===== config.mk =====
export PLATFORM = ihp-sg13g2
export DESIGN_NAME = div_unit
export DESIGN_NICKNAME = d
export VERILOG_FILES = /design/src/rtl/div_unit.sv
export SDC_FILE = /design/constraint.sdc
export NUM_CORES = 1
export LEC_CHECK = 0
export ABC_AREA = 1
export BUFFER_PORTS_ARGS = -buffer_cell sg13g2_buf_2
export CAP_MARGIN = 20
export CORE_AREA = 30 30 222 225
export DETAILED_ROUTE_END_ITERATION = 7
export DIE_AREA = 0 0 252 255
export HOLD_SLACK_MARGIN = 0.1
export PLACE_DENSITY = 0.76
export SYNTH_ARGS = -nofsm -noshare
export SYNTH_HDL_FRONTEND = slang
export SYNTH_SLANG_ARGS = --single-unit

===== constraint.sdc =====
create_clock -name clk -period 3.24 [get_ports clk]
set_input_delay 0.324 -clock clk [delete_from_list [all_inputs] [get_ports clk]]
set_output_delay 0.324 -clock clk [all_outputs]
set_load 0.005 [all_outputs]

===== src/rtl/div_unit.sv =====
// Iterative restoring radix-2 divider for RV32M DIV/DIVU/REM/REMU.
// One quotient bit per cycle; divide-by-zero and signed overflow complete in one cycle.
module div_unit (
    input  logic        clk,
    input  logic        rst,
    input  logic        start,
    input  logic [1:0]  op,
    input  logic [31:0] dividend,
    input  logic [31:0] divisor,
    output logic        busy,
    output logic        done,
    output logic [31:0] result
);

    typedef enum logic [1:0] {IDLE, CALC, FINISH} state_t;

    state_t      state_q, state_d;
    logic [4:0]  cnt_q, cnt_d;
    logic [32:0] rem_q, rem_d;
    logic [31:0] quo_q, quo_d;
    logic [31:0] dvs_q, dvs_d;
    logic        rem_sel_q, rem_sel_d;
    logic        neg_quo_q, neg_quo_d;
    logic        neg_rem_q, neg_rem_d;
    logic        busy_q, busy_d;
    logic        done_q, done_d;
    logic [31:0] result_q, result_d;

    logic        is_signed, a_neg, b_neg;
    logic [31:0] a_mag, b_mag;
    logic [33:0] shifted, trial;

    always_comb begin
        state_d   = state_q;
        cnt_d     = cnt_q;
        rem_d     = rem_q;
        quo_d     = quo_q;
        dvs_d     = dvs_q;
        rem_sel_d = rem_sel_q;
        neg_quo_d = neg_quo_q;
        neg_rem_d = neg_rem_q;
        result_d  = result_q;
        done_d    = 1'b0;

        is_signed = ~op[0];
        a_neg     = is_signed & dividend[31];
        b_neg     = is_signed & divisor[31];
        // Magnitude of 0x80000000 wraps to itself, which is correct read as unsigned.
        a_mag     = a_neg ? -dividend : dividend;
        b_mag     = b_neg ? -divisor  : divisor;

        // Top bit of the partial remainder is always 0 here, so bit 33 of trial is the borrow.
        shifted   = {rem_q, quo_q[31]};
        trial     = shifted - {2'b00, dvs_q};

        case (state_q)
            IDLE: begin
                if (start) begin
                    if (divisor == 32'h0) begin
                        result_d = op[1] ? dividend : 32'hFFFF_FFFF;
                        done_d   = 1'b1;
                    end else if (is_signed && dividend == 32'h8000_0000 &&
                                 divisor == 32'hFFFF_FFFF) begin
                        result_d = op[1] ? 32'h0 : 32'h8000_0000;
                        done_d   = 1'b1;
                    end else begin
                        rem_sel_d = op[1];
                        neg_quo_d = a_neg ^ b_neg;
                        neg_rem_d = a_neg;
                        dvs_d     = b_mag;
                        quo_d     = a_mag;
                        rem_d     = 33'h0;
                        cnt_d     = 5'd0;
                        state_d   = CALC;
                    end
                end
            end
            CALC: begin
                rem_d = trial[33] ? shifted[32:0] : trial[32:0];
                quo_d = {quo_q[30:0], ~trial[33]};
                cnt_d = cnt_q + 5'd1;
                if (cnt_q == 5'd31)
                    state_d = FINISH;
            end
            FINISH: begin
                if (rem_sel_q)
                    result_d = neg_rem_q ? -rem_q[31:0] : rem_q[31:0];
                else
                    result_d = neg_quo_q ? -quo_q : quo_q;
                done_d  = 1'b1;
                state_d = IDLE;
            end
            default: state_d = IDLE;
        endcase

        busy_d = (state_d != IDLE);
    end

    always_ff @(posedge clk or posedge rst) begin
        if (rst) begin
            state_q   <= IDLE;
            cnt_q     <= 5'd0;
            rem_q     <= 33'h0;
            quo_q     <= 32'h0;
            dvs_q     <= 32'h0;
            rem_sel_q <= 1'b0;
            neg_quo_q <= 1'b0;
            neg_rem_q <= 1'b0;
            busy_q    <= 1'b0;
            done_q    <= 1'b0;
            result_q  <= 32'h0;
        end else begin
            state_q   <= state_d;
            cnt_q     <= cnt_d;
            rem_q     <= rem_d;
            quo_q     <= quo_d;
            dvs_q     <= dvs_d;
            rem_sel_q <= rem_sel_d;
            neg_quo_q <= neg_quo_d;
            neg_rem_q <= neg_rem_d;
            busy_q    <= busy_d;
            done_q    <= done_d;
            result_q  <= result_d;
        end
    end

    assign busy   = busy_q;
    assign done   = done_q;
    assign result = result_q;

endmodule


==> impl_metrics.json, run 1 <==
{
  "number_of_max_capacitance_violations_reported": 0,
  "critical_path.most_common_cell": "nor2_2",
  "timing.setup.critical_path_class": "in -> reg",
  "yosysWarningCount": 1,
  "unique_masters_post_synth": 38,
  "cts.root.buffer_cell": "buf_8",
  "die_h_um": 255,
  "failing_checks": "fanout limit, setup timing",
  "number_of_nets_in_the_synthesized_netlist": 1594,
  "grt_start_max_net_pins": 17,
  "dp_cells": 1810,
  "drt_pre_antenna_iters": 5,
  "max-slew-margin-rel_pct": 81.4,
  "timing.final.setup_violations": 140,
  "design_power_total_mw": 12.7,
  "ir_worst_vdd_v": 0.0243,
  "hold_ws_ns": 0.178,
  "fanout_violations": 1,
  "slowest_delay_ns": 0.22,
  "tightestPinTransition_ns": 0.468,
  "io-pin-count": 103,
  "post_synthesis_mean_instance_area_um2": 13.1,
  "cts_tree": "done",
  "clock_latency_ns": 0.38,
  "power.density_nw_per_um2": 466,
  "crit_slowest_cell": "a221oi_1",
  "synth-seq-cells": 141,
  "via_per_inst": 6.50,
  "drc_errors": 0,
  "grt_antenna_before_repair": 0,
  "final_cell_count_no_fill": 2088,
  "flow.area_growth_from_synthesis_pct": 35.8,
  "critPathTopFamily": "simple AND/OR/NAND/NOR gates",
  "final_hold_viol_count": 0,
  "setup_repair_after_global_routing_missed_its_margin": "true",
  "crit_required_ns": 3.49,
  "htreeDepth": 5,
  "worstPathBufferInverterCount": 4,
  "setup.worst_path.end_class": "register",
  "globalRouteOverflowTotal": 0,
  "via_count": 13571,
  "route.final.wire_length_um": 61200,
  "layout.cells.most_common": "buf_1",
  "post_cts_hold_buffer_count": 0,
  "power.leakage_nw": 887,
  "critPathLaunchType": "input port",
  "clock.fmax_mhz": 267,
  "final_critical_path_setup_slack_ns": -0.501,
  "drt_first_iter_violations": 1292,
  "arrival_ns": 3.99,
  "final_cell_area_um2": 27200,
  "core_box_area_um2": 36900,
  "global_route_wire_length_before_repair_um": 80300,
  "floorplan.die_area_um2": 64300,
  "cts_buffers": 49,
  "clock_skew_ns": 0.0137,
  "initial_utilization_pct": 54.2,
  "die_width_um": 252,
  "placement.io_buffers": 102,
  "post-dp-hpwl_um": 36200,
  "synthCells": 1525,
  "post_synthesis_cell_area_um2": 20000,
  "status": "finished with violations",
  "post_route_cells_drive_above_1_share_pct": 23.7,
  "post_drt_wl_per_cell_um": 29.3,
  "holdCritPathClass": "in -> reg",
  "finalWeightedCongestion": 0.531,
  "synth_ff_type": "dfrbpq_1",
  "taps": 0,
  "finalMaxSlewViolations": 0,
  "portion_of_the_post_synthesis_area_used_by_sequential_elements_pct": 34.5,
  "clk_pin_slew_worst_paths_ns": 0.03,
  "first_global_vias": 11907,
  "timing.final.crit_share_pct": 115,
  "final_nets": 2146,
  "min_period_ns": 3.74,
  "dpl_cell_area_um2": 22000,
  "number_of_clock_sinks": 141,
  "ant_nets": 0,
  "cts_buffer_depth": 3,
  "most_frequent_cells_in_the_layout": "buf_1, nand2_1, o21ai_1, dfrbpq_1, nand3_1",
  "groute.usage.overall_pct": 10.5,
  "timing.critical_path.fanout_max": 6,
  "antenna_cells": 0,
  "floorplan.rows": 51
}
==> area by class of cell <==
cell class                 count  area [um^2]
multi-input combinational   1162        11400
clock inverter                13         70.8
sequential                   141         6910
fill                        1474         9760
timing repair buffer         595         6450
clock buffer                  49         1500
inverter                     128          789
==> report_power, final <==
| part | internal [mW] | switching (mW) | total (mW) |
|---|---|---|---|
| clock network | 1.48 | 0.690 | 2.17 |
| registers | 3.51 | 0.621 | 4.13 |
| logic | 2.94 | 3.41 | 6.36 |
| total | 7.93 | 4.73 | 12.7 |
==> worst paths after layout <==
| check | start | end | slack (ns) | cells after the start |
|---|---|---|---|---|
| worst max-delay path | dividend[2] | result[30]$_DFFE_PP0P_ | -0.50 | 36 |
| worst min-delay path | op[1] | rem_sel_q$_DFFE_PP0P_ | 0.18 | 3 |
| worst max register to register | rem_q[0]$_DFFE_PP0P_ | result[31]$_DFFE_PP0P_ | -0.36 | 40 |
| worst min register to register | cnt_q[4]$_DFFE_PP0P_ | cnt_q[4]$_DFFE_PP0P_ | 0.29 | 2 |
| max in group asynchronous | rst | result[27]$_DFFE_PP0P_ | 1.99 | 6 |
| min in group asynchronous | rst | dvs_q[23]$_DFFE_PP0P_ | 0.33 | 2 |
==> through the flow <==
step,utilization [%],worst slack (ns),TNS (ns)
after floorplan,-,-0.00744,-0.0353
after global placement,59.4,-0.320,-32.70
after detailed placement,59.5,-0.713,-68.34
after CTS,68.2,-0.0520,-0.547
after global routing,73.6,-0.719,-86.79
final,73.6,-0.501,-56.93
==> repair_timing <==
item / in CTS / in global routing
gates resized for setup: 38 / 217
setup buffers: 184 / 69
pin swaps: 9 / 35
setup endpoints to repair: 130 / 140
==> tightest hold or removal path: cells and delay by family <==
kind / cells / cell delay (ns)
AOI/OAI and AO/OA: 1 / 0.06
buffers and inverters: 1 / 0.08
and+or+nand+nor: 1 / 0.05
==> sequential cells by signal (all words and copies together), names as in the netlist <==
name       count
busy           1
cnt_q          5
done           1
dvs_q         32
neg_quo_q      1
neg_rem_q      1
quo_q         32
rem_q         33
rem_sel_q      1
result        32
state_q        2
==> Yosys cell counts (2+ instances only) <==
cell	n	area, um^2
nor2b_1	7	63.5
nor3_2	6	98.0
dfrbpq_1	141	6910
or2_1	7	63.5
nand2_2	37	403
a21oi_1	123	1120
nand2_1	288	2090
or2_2	2	21.8
inv_2	20	145
buf_2	9	81.6
buf_4	35	508
and2_1	2	18.1
nor2_2	47	512
nand3_1	129	1170
a221oi_1	3	43.5
nor2_1	101	733
buf_1	25	181
buf_8	21	495
mux2_1	7	127
inv_4	2	21.8
a21oi_2	6	87.1
o21ai_1	169	1530
a22oi_1	23	250
xnor2_1	68	987
xor2_1	27	392
nor3_1	3	27.2
nand4_1	11	120
nand2b_2	11	160
nand2b_1	43	390
or3_1	2	25.4
buf_16	3	136
nand3b_1	36	457
inv_1	106	577
==> cells by family after synthesis <==
| group | count (synthesis) | synth area share (%) |
|---|---|---|
| xor+xnor | 95 | 6.89 |
| compound gates | 325 | 15.2 |
| buf+inv | 222 | 10.8 |
| simple gates | 735 | 31.9 |
| flops | 141 | 34.5 |
| mux | 7 | 0.635 |
==> per-layer routing <==
metal / up-vias / routed length (um) / part of all wire, % / GRT usage (%)
Metal3: 1116 / 23800 / 39 / 15.1
Metal2: 6193 / 28200 / 46 / 26.4
Metal5: - / 106 / 0.17 / 0
Metal4: 24 / 9090 / 15 / 1.96
Metal1: 6238 / - / - / -
Note: power is estimated with default switching activity, not from simulation.
==> inputs of run 2 (changes only) <==
- BUFFER_PORTS_ARGS: -buffer_cell sg13g2_buf_2 -> -buffer_cell sg13g2_buf_4
==> run 2 against run 1 <==
  * The run still ends with fanout limit, setup timing unresolved
  * Register-to-register slack better by 0.37 ns
  * Clock-buffer cell count unchanged
  * Global-route usage down 1.2 points
  * Design area down 3.9%
  * Routed wire length down 20%
  * Die area unchanged
  * Clock skew up 0.011 ns
  * First-iteration DRC count down 33%
  * Non-clock buffer count down 131
  * Maximum frequency up 2.4%
  * Sequential power about the same
  * Worst hold slack worse by 0.018 ns
  * Critical path type unchanged
==> impl_metrics.json, run 2 (same netlist as run 1, synthesis figures left out) <==
{
  "max-slew-margin-rel_pct": 80.7,
  "drt_first_iter_violations": 865,
  "grt.metal2_usage_pct": 23.5,
  "holdCritPathClass": "in -> reg",
  "power.density_nw_per_um2": 437,
  "floorplan.die_area_um2": 64300,
  "share_clk_of_total_power_pct": 18.7,
  "critPathLaunchType": "input port",
  "finalWeightedCongestion": 0.530,
  "netSwitchingPower_mw": 3.96,
  "grt_antenna_before_repair": 0,
  "core_box_area_um2": 36900,
  "first_global_vias": 10908,
  "clock_latency_ns": 0.38,
  "initial_utilization_pct": 54.2,
  "most_frequent_cells_in_the_layout": "buf_1, nand2_1, o21ai_1, dfrbpq_1, nand3_1",
  "floorplan.rows": 51,
  "failing_checks": "fanout limit, setup timing",
  "busiest_layer": "Metal2",
  "flow.area_growth_from_synthesis_pct": 30.5,
  "timing.setup.critical_path_class": "in -> reg",
  "seqPwrFrac_pct": 35.9,
  "htreeDepth": 5,
  "crit_slowest_cell": "or3_1",
  "arrival_ns": 3.90,
  "final_critical_path_setup_slack_ns": -0.412,
  "die_h_um": 255,
  "ir_worst_vdd_v": 0.0106,
  "drt_pre_antenna_iters": 5,
  "cts_tree": "done",
  "number_of_clock_sinks": 141,
  "timing.final.setup_violations": 139,
  "final_cell_count_no_fill": 1957,
  "status": "finished with violations",
  "setup_repair_after_global_routing_missed_its_margin": "true",
  "min_period_ns": 3.65,
  "p_int_mw": 7.45,
  "final_nets": 2015,
  "post_drt_wl_per_cell_um": 25.1,
  "clk_pin_slew_worst_paths_ns": 0.03,
  "finalMaxSlewViolations": 0,
  "timing.critical_path.fanout_max": 2,
  "globalRouteOverflowTotal": 0,
  "tightestPinTransition_ns": 0.483,
  "placement.io_buffers": 102,
  "final.setup.tns_ns": -27.95,
  "final_hold_viol_count": 0,
  "io-pin-count": 103,
  "via_count": 11761,
  "route.final.wire_length_um": 49100,
  "critical_path.most_common_cell": "buf_1",
  "groute.usage.overall_pct": 9.33,
  "layout.cells.most_common": "buf_1",
  "number_of_max_capacitance_violations_reported": 0,
  "netSwitchingFraction_pct": 34.7,
  "dp_cells": 1800,
  "slowest_delay_ns": 0.16,
  "grt_use_metal4_pct": 0.275,
  "antenna_cells": 0,
  "top_reg_by_flops": "rem_q",
  "power.leakage_nw": 907,
  "global_route_wire_length_before_repair_um": 71800,
  "ant_nets": 0,
  "post_route_cells_drive_above_1_share_pct": 23.4,
  "taps": 0,
  "cts_buffers": 49,
  "drc_errors": 0,
  "via_per_inst": 6.01,
  "die_width_um": 252,
  "crit_required_ns": 3.49,
  "largest_reg_flops": 33,
  "clock_skew_ns": 0.0252,
  "cts.root.buffer_cell": "buf_8",
  "setup.worst_path.end_class": "register",
  "clock.fmax_mhz": 274,
  "post-dp-hpwl_um": 36200,
  "grt_util_metal3_pct": 14.5,
  "grt_start_max_net_pins": 17,
  "timing.final.crit_share_pct": 113,
  "fanout_violations": 1,
  "combPwrFrac_pct": 45.4,
  "cts_buffer_depth": 3
}
run 2: cell count changes in the layout (fill, tap and decap cells not counted), sizes merged:
cell         previous run  this run
dlygate4sd3             0         1
buf                   644       512
run 2: path summary, 6_finish.rpt:
check                                      start                     end  slack, ns  cells past startpoint
max                                  dividend[1]   quo_q[17]$_DFFE_PP0P_      -0.41                     44
min                                  divisor[31]   dvs_q[31]$_DFFE_PP0P_       0.16                      3
max reg2reg                 rem_q[1]$_DFFE_PP0P_  result[29]$_DFFE_PP0P_       0.01                     37
min reg2reg                rem_q[26]$_DFFE_PP0P_   rem_q[26]$_DFFE_PP0P_       0.29                      2
max in group asynchronous                    rst  result[18]$_DFFE_PP0P_       2.08                      5
min in group asynchronous                    rst   rem_q[24]$_DFFE_PP0P_       0.37                      2
run 2: power by group through the flow:
stage	registers (mW)	clock network (mW)	logic [mW]
3_3_place_gp	4.04	0	4.21
2_1_floorplan	3.83	0	3.48
5_1_grt	4.17	2.24	5.67
3_5_place_dp	4.06	0	4.35
6_report	4.10	2.13	5.18
4_1_cts	4.06	2.14	4.46
run 2: worst max-delay path, delay by kind of cell:
kind / cells / cell delay, ns
simple gates: 18 / 1.65
buf+inv: 25 / 1.79
xor+xnor: 1 / 0.11
run 2: per-stage QoR:
stage | worst slack (ns) | util, % | area (um^2) | hold slack, ns | total power [mW]
floorplan | -0.00744 | - | 20100 | 0.272 | 7.31
global placement | -0.361 | 61.1 | 22600 | 0.284 | 8.25
detailed placement | -0.533 | 61.1 | 22600 | 0.284 | 8.41
CTS | -0.108 | 66.3 | 24500 | 0.112 | 10.6
global route | -0.508 | 70.7 | 26100 | 0.134 | 12.1
finish | -0.412 | 70.7 | 26100 | 0.160 | 11.4
run 2: metal layers:
layer,vias to the layer above,wire [um]
Metal5,-,61
Metal3,510,20800
Metal1,5961,-
Metal4,12,3300
Metal2,5278,24900
run 2: what timing repair did:
item / in CTS / in global routing
endpoints found under the hold margin: 0 / 1
resized for setup: 13 / 164
pin swaps: 4 / 28
endpoints found under the setup margin: 107 / 140
setup buffers: 41 / 65
hold buffers: 0 / 1
run 2: final cells by class:
cell class	instances	area, um^2
Clock buffer	49	1500
Clock inverter	13	70.8
Fill cell	1703	10800
Inverter	128	767
Multi-Input combinational cell	1162	11300
Sequential cell	141	6910
Timing Repair Buffer	464	5550
==> inputs of run 3 (changes only) <==
- GPL_TIMING_DRIVEN: default -> 0
- SETUP_SLACK_MARGIN: default -> 0.3
==> run 3 against run 2 <==
  * The flow still finishes with violations (fanout limit, setup timing)
  * Combinational power increased by 14%
  * Clock power about the same
  * Routed wire length increased by 26%
  * Core utilization rose by 3.7 points
  * Design area up 5.2%
  * Via count grew 9.9%
  * Die area is the same
  * Register-to-register slack got worse by 0.57 ns
  * Final cell count up 0.66%
  * Largest cell class unchanged
  * Largest power group unchanged
==> impl_metrics.json, run 3 (same netlist as run 1, synthesis figures left out) <==
{
  "crit_slowest_cell": "xnor2_1",
  "io-pin-count": 103,
  "timing.critical_path.fanout_max": 4,
  "timing.final.crit_share_pct": 144,
  "globalRouteOverflowTotal": 0,
  "min_period_ns": 4.66,
  "post_cts_hold_buffer_count": 0,
  "final_cell_area_um2": 27500,
  "cts_buffer_depth": 3,
  "critPathLaunchType": "input port",
  "clock_latency_ns": 0.38,
  "ant_nets": 0,
  "final_nets": 2028,
  "metal3_length_um": 25500,
  "global_route_wire_length_before_repair_um": 82200,
  "holdCritPathClass": "in -> reg",
  "netSwitchingFraction_pct": 35.7,
  "post-dp-hpwl_um": 42500,
  "via_per_inst": 6.56,
  "combPwrFrac_pct": 49.2,
  "tightestPinTransition_ns": 0.346,
  "slowest_delay_ns": 0.13,
  "die_width_um": 252,
  "drc_errors": 0,
  "timing.final.setup_violations": 140,
  "clock_skew_ns": 0.00875,
  "status": "finished with violations",
  "setup_repair_after_global_routing_missed_its_margin": "true",
  "first_global_vias": 11469,
  "flow.area_growth_from_synthesis_pct": 37.2,
  "timing.setup.critical_path_class": "in -> reg",
  "busiest_layer": "Metal2",
  "setup.worst_path.end_class": "register",
  "largest_reg_flops": 33,
  "post_drt_wl_per_cell_um": 31.3,
  "worst_r2r_startpoint": "quo_q[1]$_DFFE_PP0P_",
  "htreeDepth": 5,
  "grt_start_max_net_pins": 17,
  "grt.metal2_usage_pct": 27.1,
  "failing_checks": "fanout limit, setup timing",
  "metal2_length_um": 28600,
  "initial_utilization_pct": 54.2,
  "placement.io_buffers": 102,
  "most_frequent_cells_in_the_layout": "nand2_1, buf_1, o21ai_1, dfrbpq_1, nand3_1",
  "post_route_cells_drive_above_1_share_pct": 26.9,
  "grt_util_metal3_pct": 17.3,
  "power.density_nw_per_um2": 439,
  "finalWeightedCongestion": 0.529,
  "netSwitchingPower_mw": 4.30,
  "floorplan.die_area_um2": 64300,
  "clk_pin_slew_worst_paths_ns": 0.03,
  "dr_wl_metal4_um": 7400,
  "via_count": 12929,
  "layout.cells.most_common": "nand2_1",
  "clock.fmax_mhz": 215,
  "power.leakage_nw": 872,
  "grt_antenna_before_repair": 0,
  "route.final.wire_length_um": 61700,
  "hold_path.startpoint": "op[1]",
  "die_h_um": 255,
  "number_of_max_capacitance_violations_reported": 0,
  "crit_required_ns": 3.49,
  "share_clk_of_total_power_pct": 17.9,
  "seqPwrFrac_pct": 32.8,
  "final_critical_path_setup_slack_ns": -1.42,
  "cts.root.buffer_cell": "buf_8",
  "p_int_mw": 7.74,
  "ir_worst_vdd_v": 0.0152,
  "finalMaxSlewViolations": 0,
  "dpl_cell_area_um2": 22300,
  "arrival_ns": 4.90,
  "fanout_violations": 1,
  "number_of_clock_sinks": 141,
  "antenna_cells": 0,
  "floorplan.rows": 51,
  "drt_pre_antenna_iters": 5,
  "top_reg_by_flops": "rem_q",
  "core_box_area_um2": 36900,
  "drt_first_iter_violations": 1263,
  "groute.usage.overall_pct": 11.1,
  "max-slew-margin-rel_pct": 86.2,
  "cts_tree": "done",
  "final_core_util_pct": 74.4,
  "cts_buffers": 49,
  "crit_path_start": "dividend[0]",
  "grt_use_metal4_pct": 1.07,
  "critical_path.most_common_cell": "buf_1",
  "final_hold_viol_count": 0,
  "taps": 0
}
run 3: layout make-up:
type,count,area (um^2)
multi-input combinational,1162,11300
buffer,94,1870
sequential,141,6910
timing repair buffer,383,5050
clock inverter,13,70.8
inverter,128,767
clock buffer,49,1500
fill,1565,9470
run 3: timing repair:
action,CTS,global route
setup endpoints to repair,140,140
setup buffers,57,126
cloned,0,0
pin swaps,8,47
resized for setup,121,164
run 3: worst paths after layout:
check	endpoint	cells after the start	slack, ns
setup / recovery	quo_q[3]$_DFFE_PP0P_	59	-1.42
min in group asynchronous	rem_q[3]$_DFFE_PP0P_	4	0.57
setup reg to reg	result[31]$_DFFE_PP0P_	40	-0.56
hold / removal	rem_sel_q$_DFFE_PP0P_	3	0.16
max in group asynchronous	dvs_q[26]$_DFFE_PP0P_	6	2.03
hold reg to reg	cnt_q[4]$_DFFE_PP0P_	2	0.29
run 3: power by group through the flow:
stage	sequential [mW]	combinational, mW	clock [mW]
after floorplan	3.83	3.51	0
after global placement	3.91	4.51	0
after detailed placement	3.90	4.85	0
after CTS	3.90	5.19	2.14
after global routing	4.00	6.39	2.24
final	3.95	5.93	2.16
run 3: metal layers:
| metal | share of wire, % | vias up |
|---|---|---|
| Metal4 | 12 | 24 |
| Metal2 | 46 | 5984 |
| Metal1 | - | 5993 |
| Metal5 | 0.29 | - |
| Metal3 | 41 | 928 |
run 3: worst max-delay path: cells and delay by family:
kind / cells / cell delay (ns)
AND/OR/NAND/NOR: 4 / 0.28
buffers and inverters: 54 / 4.17
XOR/XNOR: 1 / 0.13
run 3: through the flow:
step           TNS (ns)  setup slack, ns  hold slack (ns)  total power, mW  std cells
3_5_place_dp    -157.77            -1.55            0.293             8.75       1725
6_report        -138.52            -1.42            0.157             12.0       1970
4_1_cts          -42.25           -0.518            0.144             11.2       1844
3_3_place_gp    -200.27           -0.944            0.286             8.42       1627
5_1_grt         -162.35            -1.45            0.122             12.6       1970
2_1_floorplan   -0.0370         -0.00744            0.272             7.34       1525
